File: config.mk
export PLATFORM = ihp-sg13g2
export DESIGN_NAME = queue_reader
export DESIGN_NICKNAME = d
export VERILOG_FILES = /design/src/rtl/queue_reader.sv
export SDC_FILE = /design/constraint.sdc
export NUM_CORES = 1
export LEC_CHECK = 0
export ABC_AREA = 1
export CORE_MARGIN = 20
export CORE_UTILIZATION = 30
export CTS_CLUSTER_DIAMETER = 60
export CTS_CLUSTER_SIZE = 7
export DETAILED_ROUTE_END_ITERATION = 7
export DONT_BUFFER_PORTS = 1
export PLACE_DENSITY = 0.42
export SYNTH_ARGS = -nofsm -noshare
export SYNTH_HDL_FRONTEND = slang
export SYNTH_SLANG_ARGS = --single-unit
File: constraint.sdc
create_clock -name clk_i -period 1.1 [get_ports clk_i]
set_input_delay 0.11 -clock clk_i [delete_from_list [all_inputs] [get_ports clk_i]]
set_output_delay 0.11 -clock clk_i [all_outputs]
set_load 0.005 [all_outputs]
File: src/rtl/queue_reader.sv
// Read-side controller for a FIFO: pops a programmed burst of words and presents each on a valid/ready port.
// Optional abort-on-empty timeout is compiled in with QUEUE_READER_TIMEOUT_EN.
`timescale 1ns/1ps
module queue_reader #(
  parameter int WORD_LENGTH = 8,
  parameter int COUNT_WIDTH = 5
`ifdef QUEUE_READER_TIMEOUT_EN
  ,
  parameter int TIMEOUT_CYCLES = 16
`endif
) (
  input  logic                   clk_i,
  input  logic                   reset_i,
  input  logic                   start_i,
  input  logic [COUNT_WIDTH-1:0] burst_len_i,
  input  logic                   stack_empty_i,
  input  logic [WORD_LENGTH-1:0] queue_data_i,
  output logic                   read_from_stack_o,
  output logic [WORD_LENGTH-1:0] out_data_o,
  output logic                   out_valid_o,
  input  logic                   out_ready_i,
  output logic                   busy_o,
  output logic                   done_o,
  output logic [COUNT_WIDTH-1:0] words_left_o,
  output logic                   timed_out_o
);

  typedef enum logic [1:0] {
    S_IDLE = 2'd0,
    S_REQ  = 2'd1,
    S_WAIT = 2'd2,
    S_HOLD = 2'd3
  } state_e;

  state_e                   state_q, state_d;
  logic [WORD_LENGTH-1:0]   out_data_q, out_data_d;
  logic                     out_valid_q, out_valid_d;
  logic                     busy_q, busy_d;
  logic                     done_q, done_d;
  logic [COUNT_WIDTH-1:0]   words_left_q, words_left_d;

`ifdef QUEUE_READER_TIMEOUT_EN
  localparam int TMO_W = $clog2(TIMEOUT_CYCLES + 1);
  logic [TMO_W-1:0]         tmo_cnt_q, tmo_cnt_d;
  logic                     timed_out_q, timed_out_d;
`endif

  // The pop strobe must reach the queue in the same cycle the empty flag drops.
  assign read_from_stack_o = (state_q == S_REQ) && !stack_empty_i;

  // Next-state and next-output computation for the burst sequencer.
  always_comb begin
    state_d      = state_q;
    out_data_d   = out_data_q;
    out_valid_d  = out_valid_q;
    busy_d       = busy_q;
    done_d       = 1'b0;
    words_left_d = words_left_q;
`ifdef QUEUE_READER_TIMEOUT_EN
    tmo_cnt_d    = '0;
    timed_out_d  = timed_out_q;
`endif
    case (state_q)
      S_IDLE: begin
        busy_d      = 1'b0;
        out_valid_d = 1'b0;
        if (start_i) begin
          if (burst_len_i != '0) begin
            words_left_d = burst_len_i;
            busy_d       = 1'b1;
            state_d      = S_REQ;
`ifdef QUEUE_READER_TIMEOUT_EN
            timed_out_d  = 1'b0;
`endif
          end else begin
            done_d = 1'b1;
          end
        end else begin
          state_d = S_IDLE;
        end
      end
      S_REQ: begin
        if (!stack_empty_i) begin
          state_d = S_WAIT;
        end else begin
`ifdef QUEUE_READER_TIMEOUT_EN
          if (tmo_cnt_q == TMO_W'(TIMEOUT_CYCLES - 1)) begin
            state_d     = S_IDLE;
            busy_d      = 1'b0;
            done_d      = 1'b1;
            timed_out_d = 1'b1;
          end else begin
            tmo_cnt_d = tmo_cnt_q + TMO_W'(1);
          end
`else
          state_d = S_REQ;
`endif
        end
      end
      S_WAIT: begin
        // The queue drives the popped word during this cycle only.
        out_data_d  = queue_data_i;
        out_valid_d = 1'b1;
        state_d     = S_HOLD;
      end
      S_HOLD: begin
        if (out_ready_i) begin
          out_valid_d = 1'b0;
          if (words_left_q != '0) begin
            words_left_d = words_left_q - COUNT_WIDTH'(1);
          end else begin
            words_left_d = words_left_q;
          end
          if (words_left_q <= COUNT_WIDTH'(1)) begin
            state_d = S_IDLE;
            busy_d  = 1'b0;
            done_d  = 1'b1;
          end else begin
            state_d = S_REQ;
          end
        end else begin
          state_d = S_HOLD;
        end
      end
      default: begin
        state_d     = S_IDLE;
        busy_d      = 1'b0;
        out_valid_d = 1'b0;
      end
    endcase
  end

  // State and registered-output update.
  always_ff @(posedge clk_i or posedge reset_i) begin
    if (reset_i) begin
      state_q      <= S_IDLE;
      out_data_q   <= '0;
      out_valid_q  <= 1'b0;
      busy_q       <= 1'b0;
      done_q       <= 1'b0;
      words_left_q <= '0;
`ifdef QUEUE_READER_TIMEOUT_EN
      tmo_cnt_q    <= '0;
      timed_out_q  <= 1'b0;
`endif
    end else begin
      state_q      <= state_d;
      out_data_q   <= out_data_d;
      out_valid_q  <= out_valid_d;
      busy_q       <= busy_d;
      done_q       <= done_d;
      words_left_q <= words_left_d;
`ifdef QUEUE_READER_TIMEOUT_EN
      tmo_cnt_q    <= tmo_cnt_d;
      timed_out_q  <= timed_out_d;
`endif
    end
  end

  assign out_data_o   = out_data_q;
  assign out_valid_o  = out_valid_q;
  assign busy_o       = busy_q;
  assign done_o       = done_q;
  assign words_left_o = words_left_q;
`ifdef QUEUE_READER_TIMEOUT_EN
  assign timed_out_o  = timed_out_q;
`else
  assign timed_out_o  = 1'b0;
`endif

endmodule

# == Word-level counts from Yosys, hierarchy flattened ==
# Cells that the tools add are included.
# Widths: inputs -> output; s select.
# totals
word_cells,50
reg_bits,18
input_bits,18
out_inout_bits,18
# op_classes
n_lt_le_gt_ge,1
n_eq_ne,9
muxes,23
addsub,1
reduce_logical,10
# op_table
operator,n
$mux 5,4
$mux 1,10
$ne 2x2->1 const B,5
$pmux 5 s2,1
$reduce_bool 5->1,2
$mux 2,4
$pmux 2 s4,1
$le 5x1->1 const B,1
$reduce_and 5->1,1
$sub 5x1->5 const B,1
$eq 2x2->1 const B,2
$pmux 1 s2,2
$ne 3x3->1 const B,1
$pmux 1 s3,1
$reduce_and 3->1,1
$reduce_bool 3->1,1
$eq 2x1->1 const B,1
$logic_not 2->1,1
$reduce_and 2->1,1
$reduce_bool 2->1,1
$logic_and 1x1->1,1
$logic_not 1->1,1

# == Logic depth before layout (Yosys ltp) ==
# Gate-level depths: netlist of the first run.
# logic_depth
ltp_word,4
depth_mapped,8
ltp_nobuf,8

# == Worst setup path after synthesis of the first run ==
# OpenSTA, ideal clock, no wires.
# synth_timing
path_kind,flip-flop to flip-flop
from,reg words_left_q[0] (netlist: words_left_o[0])
to,reg words_left_q[3] (netlist: words_left_o[3])
required_time_ns,0.983
n_path_buf,0
slack_ns,0.298
path_stages_with_launch,8
arrival_time_ns,0.685
synth_period_minus_slack_ns,0.802
setup_ns,0.117
cell_sequence,dfrbpq_1 nor2_2 nand3_1 nand2_1 nand2_2 inv_2 nand2_1 nand2_1
# synth_between
elab_chain_cells,4
word_cells_on_any_way,7
cone_classes,add/sub (1); eq/ne (1); mux (3); reduce/logical (2)
# synth_lines
element,line_no,rtl
"start, declared",40,"logic [COUNT_WIDTH-1:0] words_left_q, words_left_d;"
"start signal, assigned",152,words_left_q <= words_left_d;
$sub 5x1->5,110,words_left_d = words_left_q - COUNT_WIDTH'(1);
$mux 5,109,if (words_left_q != '0) begin
$mux 5,107,if (out_ready_i) begin
$pmux 5 s2,63,case (state_q)
# Parallel ways exist; a longest one is shown, timed or not. The select of a mux whose other input is x is not followed.
# A chain may end at the register's enable or synchronous reset.

# == Worst setup path after layout of the first run ==
# layout_timing
from,reg words_left_q[4] (netlist: words_left_o[4])
to,reg words_left_q[0] (netlist: words_left_o[0])
# layout_between
elab_chain_cells,3
# layout_lines
element,line_no
$reduce_bool 5->1,109
$ne 2x2->1 (no line),n/a
$reduce_and 5->1 (no line),n/a
# Every way passes these cells.

==> results of run 1 <==
## final timing paths
kind | slack [ps] | depth (start not counted) | start | endpoint
min in group asynchronous | 140 | 1 | reset_i | done_o
max in group asynchronous | 660 | 2 | reset_i | out_valid_o
worst max-delay path | 160 | 7 | words_left_o[4] | words_left_o[0]
worst min-delay path | 60 | 1 | queue_data_i[1] | out_data_o[1]
worst min register to register | 300 | 2 | busy_o | busy_o
worst max register to register | 160 | 7 | words_left_o[4] | words_left_o[0]
## power groups by stage
stage / combinational [mW] / clock (mW) / sequential, mW
floorplan: 0.528 / 0 / 1.46
CTS: 0.701 / 0.337 / 1.49
global placement: 0.696 / 0 / 1.50
global route: 0.796 / 0.362 / 1.51
finish: 0.695 / 0.324 / 1.47
detailed placement: 0.698 / 0 / 1.50
## per-layer routing
layer	wire, um	vias to the layer above	track usage (%)
Metal5	0	-	0
Metal4	21	0	0
Metal3	1380	2	5.87
Metal2	1640	279	8.18
Metal1	-	352	-
## cell usage in the layout (no fill, tap or decap)
cell      netlist  routed
nand2_1        24      24
xnor2_1         1       1
tielo           1       1
buf_1           2       9
nor2_2          2       2
a21oi_1         2       2
nand3_1         7       7
nor2b_2         0       1
nor2_1          6       6
nor2b_1         3       2
mux2_1          8       8
nand2_2         4       4
dfrbpq_1       18      18
o21ai_1         5       5
xor2_1          1       1
inv_2           2       2
buf_4           0       5
inv_1           8      10
inv_4           1       1
nand2b_1        5       5
## area by class of cell
type,count,area share [%]
Clock buffer,5,4.11
Clock inverter,2,0.616
Inverter,11,3.90
Multi-Input combinational cell,68,37.4
Sequential cell,18,49.9
Tie cell,1,0.411
Timing Repair Buffer,9,3.70
## cell families after synthesis
group	share of synthesized area, %
AND/OR/NAND/NOR	25.7
flip-flops	54.1
buffers and inverters	5.12
multiplexers	8.91
AO/OA/AOI/OAI	3.90
XOR/XNOR	1.78
other	0.445
## sequential cells by signal, indices dropped and copies added (netlist names)
register / cells
out_data_o: 8
words_left_o: 5
state_q: 2
busy_o: 1
done_o: 1
out_valid_o: 1
## through the flow
step | util [%] | hold slack [ps] | area (um^2)
finish | 35.4 | 55.2 | 1770
detailed placement | 33.6 | 243 | 1680
floorplan | - | 241 | 1630
CTS | 35.3 | 45.9 | 1760
global placement | 33.6 | 244 | 1680
global route | 35.4 | 38.1 | 1770
## worst reg2reg max path, stage delays in order, from the launching register on
cell	delay, ps
dfrbpq_1	200
nor2_1	110
nand3_1	120
nand2_1	70
nand2_2	120
buf_1	110
nor2_1	60
a21oi_1	40
## repair_timing
item                       4_1_cts  5_1_grt
gates resized for setup          0        1
setup endpoints to repair        0        1
setup buffers                    0        0
==> impl_metrics.ini, run 1 <==
[power_and_ir_drop]
combPwrFrac_pct = 27.9
power.internal_mw = 1.82
p_leak_nw = 205
clkPwrFrac_pct = 13.0
p_total_mw = 2.49
powerDensity_nw_per_um2 = 1410
p_switching_mw = 0.672
sequentialPowerShare_pct = 59.1
ir_drop_mv = 12.0
p_sw_share_pct = 27.0

[synthesis]
ys_warn_count = 1
syn-num-nets = 118
ys_ff_latch = 18
yosysUniqueCellTypes = 18
yosysMostFrequentCell = nand2_1
syn_inst = 100
yosysTopAreaCellShare_pct = 54.1
yosysTopAreaCell = dfrbpq_1
mappedNetlistArea_um2 = 1630
synth_area_leaders = dfrbpq_1 (54%), nand2_1 (11%), mux2_1 (8.9%)
synth_area_per_cell_um2 = 16.3
synth_common_cells = nand2_1 (24), dfrbpq_1 (18), inv_1 (8), mux2_1 (8), nand3_1 (7)
ys.flop_type = dfrbpq_1
yosysSeqAreaShare_pct = 54.1

[die]
die_h_um = 114
taps = 0
initial_utilization_pct = 32.6
top_level_ports = 36
rows = 18
core_region_area_um2 = 5000
die_area_um2 = 12900
die_w_um = 114

[detailed_routing]
wirelength_mm = 3.05
vias = 633
ant_nets = 0
drt_iter0_drc = 9
drt-wirelength-per-cell_um = 26.7
route.detailed.drc = 0
drtPass1Iterations = 4
viasPerCell = 5.55

[layout]
drive_gt1_share_pct = 13.2
multiInputGateArea_um2 = 660
layout.area.seq_um2 = 882
fill_cells = 345
area.growth.synth_to_final_pct = 8.46
nets = 132
fin_cells = 114
num_antenna_cells = 0

[worst_setup_path]
crit_path_top_delay_cell = dfrbpq_1
crit_family = simple AND/OR/NAND/NOR gates
crit_path_max_fanout = 8
slowest_delay_ps = 200
cp_data_arrival_time_ps = 1010
crit_chain = nor2_1 > nand3_1 > nand2_1 > nand2_2 > buf_1 > nor2_1 > a21oi_1
worst-setup-path-type = reg -> reg
cp-start-kind = flop
cp.required_ps = 1170
path_common_cell = nor2_1
endpoint_kind = flop
critPathBufInv = 1

[run_status]
status = finished clean

[sta]
tns_ps = 0
slew_headroom_pct = 90.6
clock.fmax_ghz = 1.06
finalHoldViolations = 0
rsz0062_at_grt = false
layout_min_cycle_time_ps = 944
worst_slack_ps = 156
worst_slew_pin_slew_ps = 235
fin_skew_ps = 5.03
drv_fanout = 0
setup_viol = 0
slew_viol_final = 0
period_share_pct = 85.8

[clock_tree]
cts.sinks = 18
cts_root_buf = buf_4
hold_buffers = 0
cts_max_path_buffers = 2
cts_made_buffers = 5
clk_pin_slew_ps = 40
cts_tree = done
worstSkewPairLatency_ps = 180
htree_levels = 2

[place]
hpwl_mm = 2.55
gp_congestion = 0.486
port_buffers = 0
dpl.cell_count = 107
dp_slack_ps = 121

[global_routing]
grt_max_degree = 9
overflow = 0
grt_pass1_wl_mm = 4.59
grt_use_total_pct = 3.45
grt_pass1_vias = 702
grt_antenna_before_repair = 0

[worst_hold_path]
hp-class = in -> reg

[run]
cap_violations = 0
(Power assumes the default switching activity.)
==> inputs of run 2 (changes only) <==
--- a/config.mk
+++ b/config.mk
@@ -8,6 +8,7 @@
 export ABC_AREA = 1
 export CORE_MARGIN = 20
 export CORE_UTILIZATION = 30
+export CTS_BUF_LIST = sg13g2_buf_8
 export CTS_CLUSTER_DIAMETER = 60
 export CTS_CLUSTER_SIZE = 7
 export DETAILED_ROUTE_END_ITERATION = 7
==> run 2 against run 1 <==
Net effect:
- setup slack worse by 8.5 ps
- power grew 7.9%
- routed wire length decreased by 0.16%
- critical path type unchanged
==> impl_metrics.ini, run 2 (synthesis gave the netlist of run 1 again) <==
[clock_tree]
cts_tree = done
cts_max_path_buffers = 2
cts.sinks = 18
clk_pin_slew_ps = 30
post-cts-setup-buffer-count = 0
cts_made_buffers = 5
htree_levels = 2
worstSkewPairLatency_ps = 140
cts_root_buf = buf_8

[power_and_ir_drop]
p_leak_nw = 205
powerDensity_nw_per_um2 = 1480
ir_drop_mv = 8.58

[sta]
slew_viol_final = 0
tns_ps = 0
drv_fanout = 0
setup_viol = 0
worst_slew_pin_slew_ps = 230
finalHoldViolations = 0
slew_headroom_pct = 90.8
fin_skew_ps = 2.09
clock.fmax_ghz = 1.05
period_share_pct = 86.6
rsz0062_at_grt = false
layout_min_cycle_time_ps = 953

[run]
cap_violations = 0

[layout]
layout_commonest_cell = nand2_1
fill_cells = 338
area.growth.synth_to_final_pct = 11.2
multiInputGateArea_um2 = 660
nets = 132
drive_gt1_share_pct = 13.2
layout_common_cells = nand2_1 (24), dfrbpq_1 (18), inv_1 (10)
largest_reg_flops = 8
num_antenna_cells = 0
fin_cells = 114
layout.area.seq_um2 = 882

[worst_setup_path]
path_common_cell = nor2_1
crit_path_top_delay_cell = dfrbpq_1
slowest_delay_ps = 190
crit_family = simple AND/OR/NAND/NOR gates
crit_chain = nor2_1 > nand3_1 > nand2_1 > nand2_2 > buf_1 > nor2_1 > a21oi_1
cp-start-kind = flop
endpoint_kind = flop
crit_path_max_fanout = 8
cp_data_arrival_time_ps = 970
critPathBufInv = 1
worst-setup-path-type = reg -> reg
cp.required_ps = 1120

[detailed_routing]
routed-wl-metal4_um = 0
ant_nets = 0
vias = 647
drt_iter0_drc = 11
viasPerCell = 5.68
drtPass1Iterations = 2
top_layer = Metal3
wirelength_mm = 3.04
route.metal3.wl_mm = 1.38
drt-wirelength-per-cell_um = 26.7
wl_metal2_mm = 1.66
route.detailed.drc = 0

[run_status]
status = finished clean

[place]
port_buffers = 0
dpl.cell_count = 107
hpwl_mm = 2.55
gp_congestion = 0.486

[die]
initial_utilization_pct = 32.6
taps = 0
die_h_um = 114
die_area_um2 = 12900
rows = 18
top_level_ports = 36
die_w_um = 114
core_region_area_um2 = 5000

[global_routing]
grt_antenna_before_repair = 0
grt_use_total_pct = 3.45
grt_max_degree = 9
overflow = 0
grt_pass1_wl_mm = 4.59
grt_pass1_vias = 702

[worst_hold_path]
hp-class = in -> reg
[run 2: changes by cell type in the layout (fill, tap and decap cells not counted)]
cell,previous run,this run
buf_8,0,5
buf_4,5,0
[run 2: area by class of cell]
cell class                      instances  share of cell area (%)
Sequential cell                        18                    48.6
Multi-Input combinational cell         68                    36.4
Clock buffer                            5                    6.51
Inverter                               11                    3.80
Timing Repair Buffer                    9                    3.60
Clock inverter                          2                   0.601
Tie cell                                1                   0.400
[run 2: through the flow]
step / cell area (um^2) / setup slack (ps) / utilization [%] / total power, mW / hold WS, ps
2_1_floorplan: 1630 / 298 / - / 1.99 / 241
3_3_place_gp: 1680 / 144 / 33.6 / 2.19 / 244
3_5_place_dp: 1680 / 121 / 33.6 / 2.20 / 243
4_1_cts: 1810 / 108 / 36.2 / 2.73 / 94.2
5_1_grt: 1810 / 28.5 / 36.3 / 2.86 / 92.1
6_report: 1810 / 147 / 36.3 / 2.69 / 101
[run 2: routing by layer]
metal | vias up | track usage, %
Metal1 | 355 | -
Metal2 | 292 | 8.18
Metal3 | 0 | 5.87
Metal4 | 0 | 0
Metal5 | - | 0
[run 2: path summary, 6_finish.rpt]
path	startpoint	end	slack, ps	cells past startpoint
worst max-delay path	words_left_o[4]	words_left_o[0]	150	7
worst min-delay path	queue_data_i[3]	out_data_o[3]	100	1
worst max register to register	words_left_o[4]	words_left_o[0]	150	7
worst min register to register	busy_o	busy_o	300	2
max in group asynchronous	reset_i	out_valid_o	620	2
min in group asynchronous	reset_i	done_o	180	1
[run 2: timing repair]
action | in CTS | in global routing
hold endpoints to repair | 0 | 0
setup endpoints to repair | 0 | 1
resized for setup | 0 | 1
hold buffers | 0 | 0
[run 2: where the power goes]
| part | total (mW) | internal (mW) | switching [mW] |
|---|---|---|---|
| Combinational | 0.696 | 0.328 | 0.368 |
| Sequential | 1.47 | 1.32 | 0.153 |
| Clock | 0.517 | 0.340 | 0.177 |
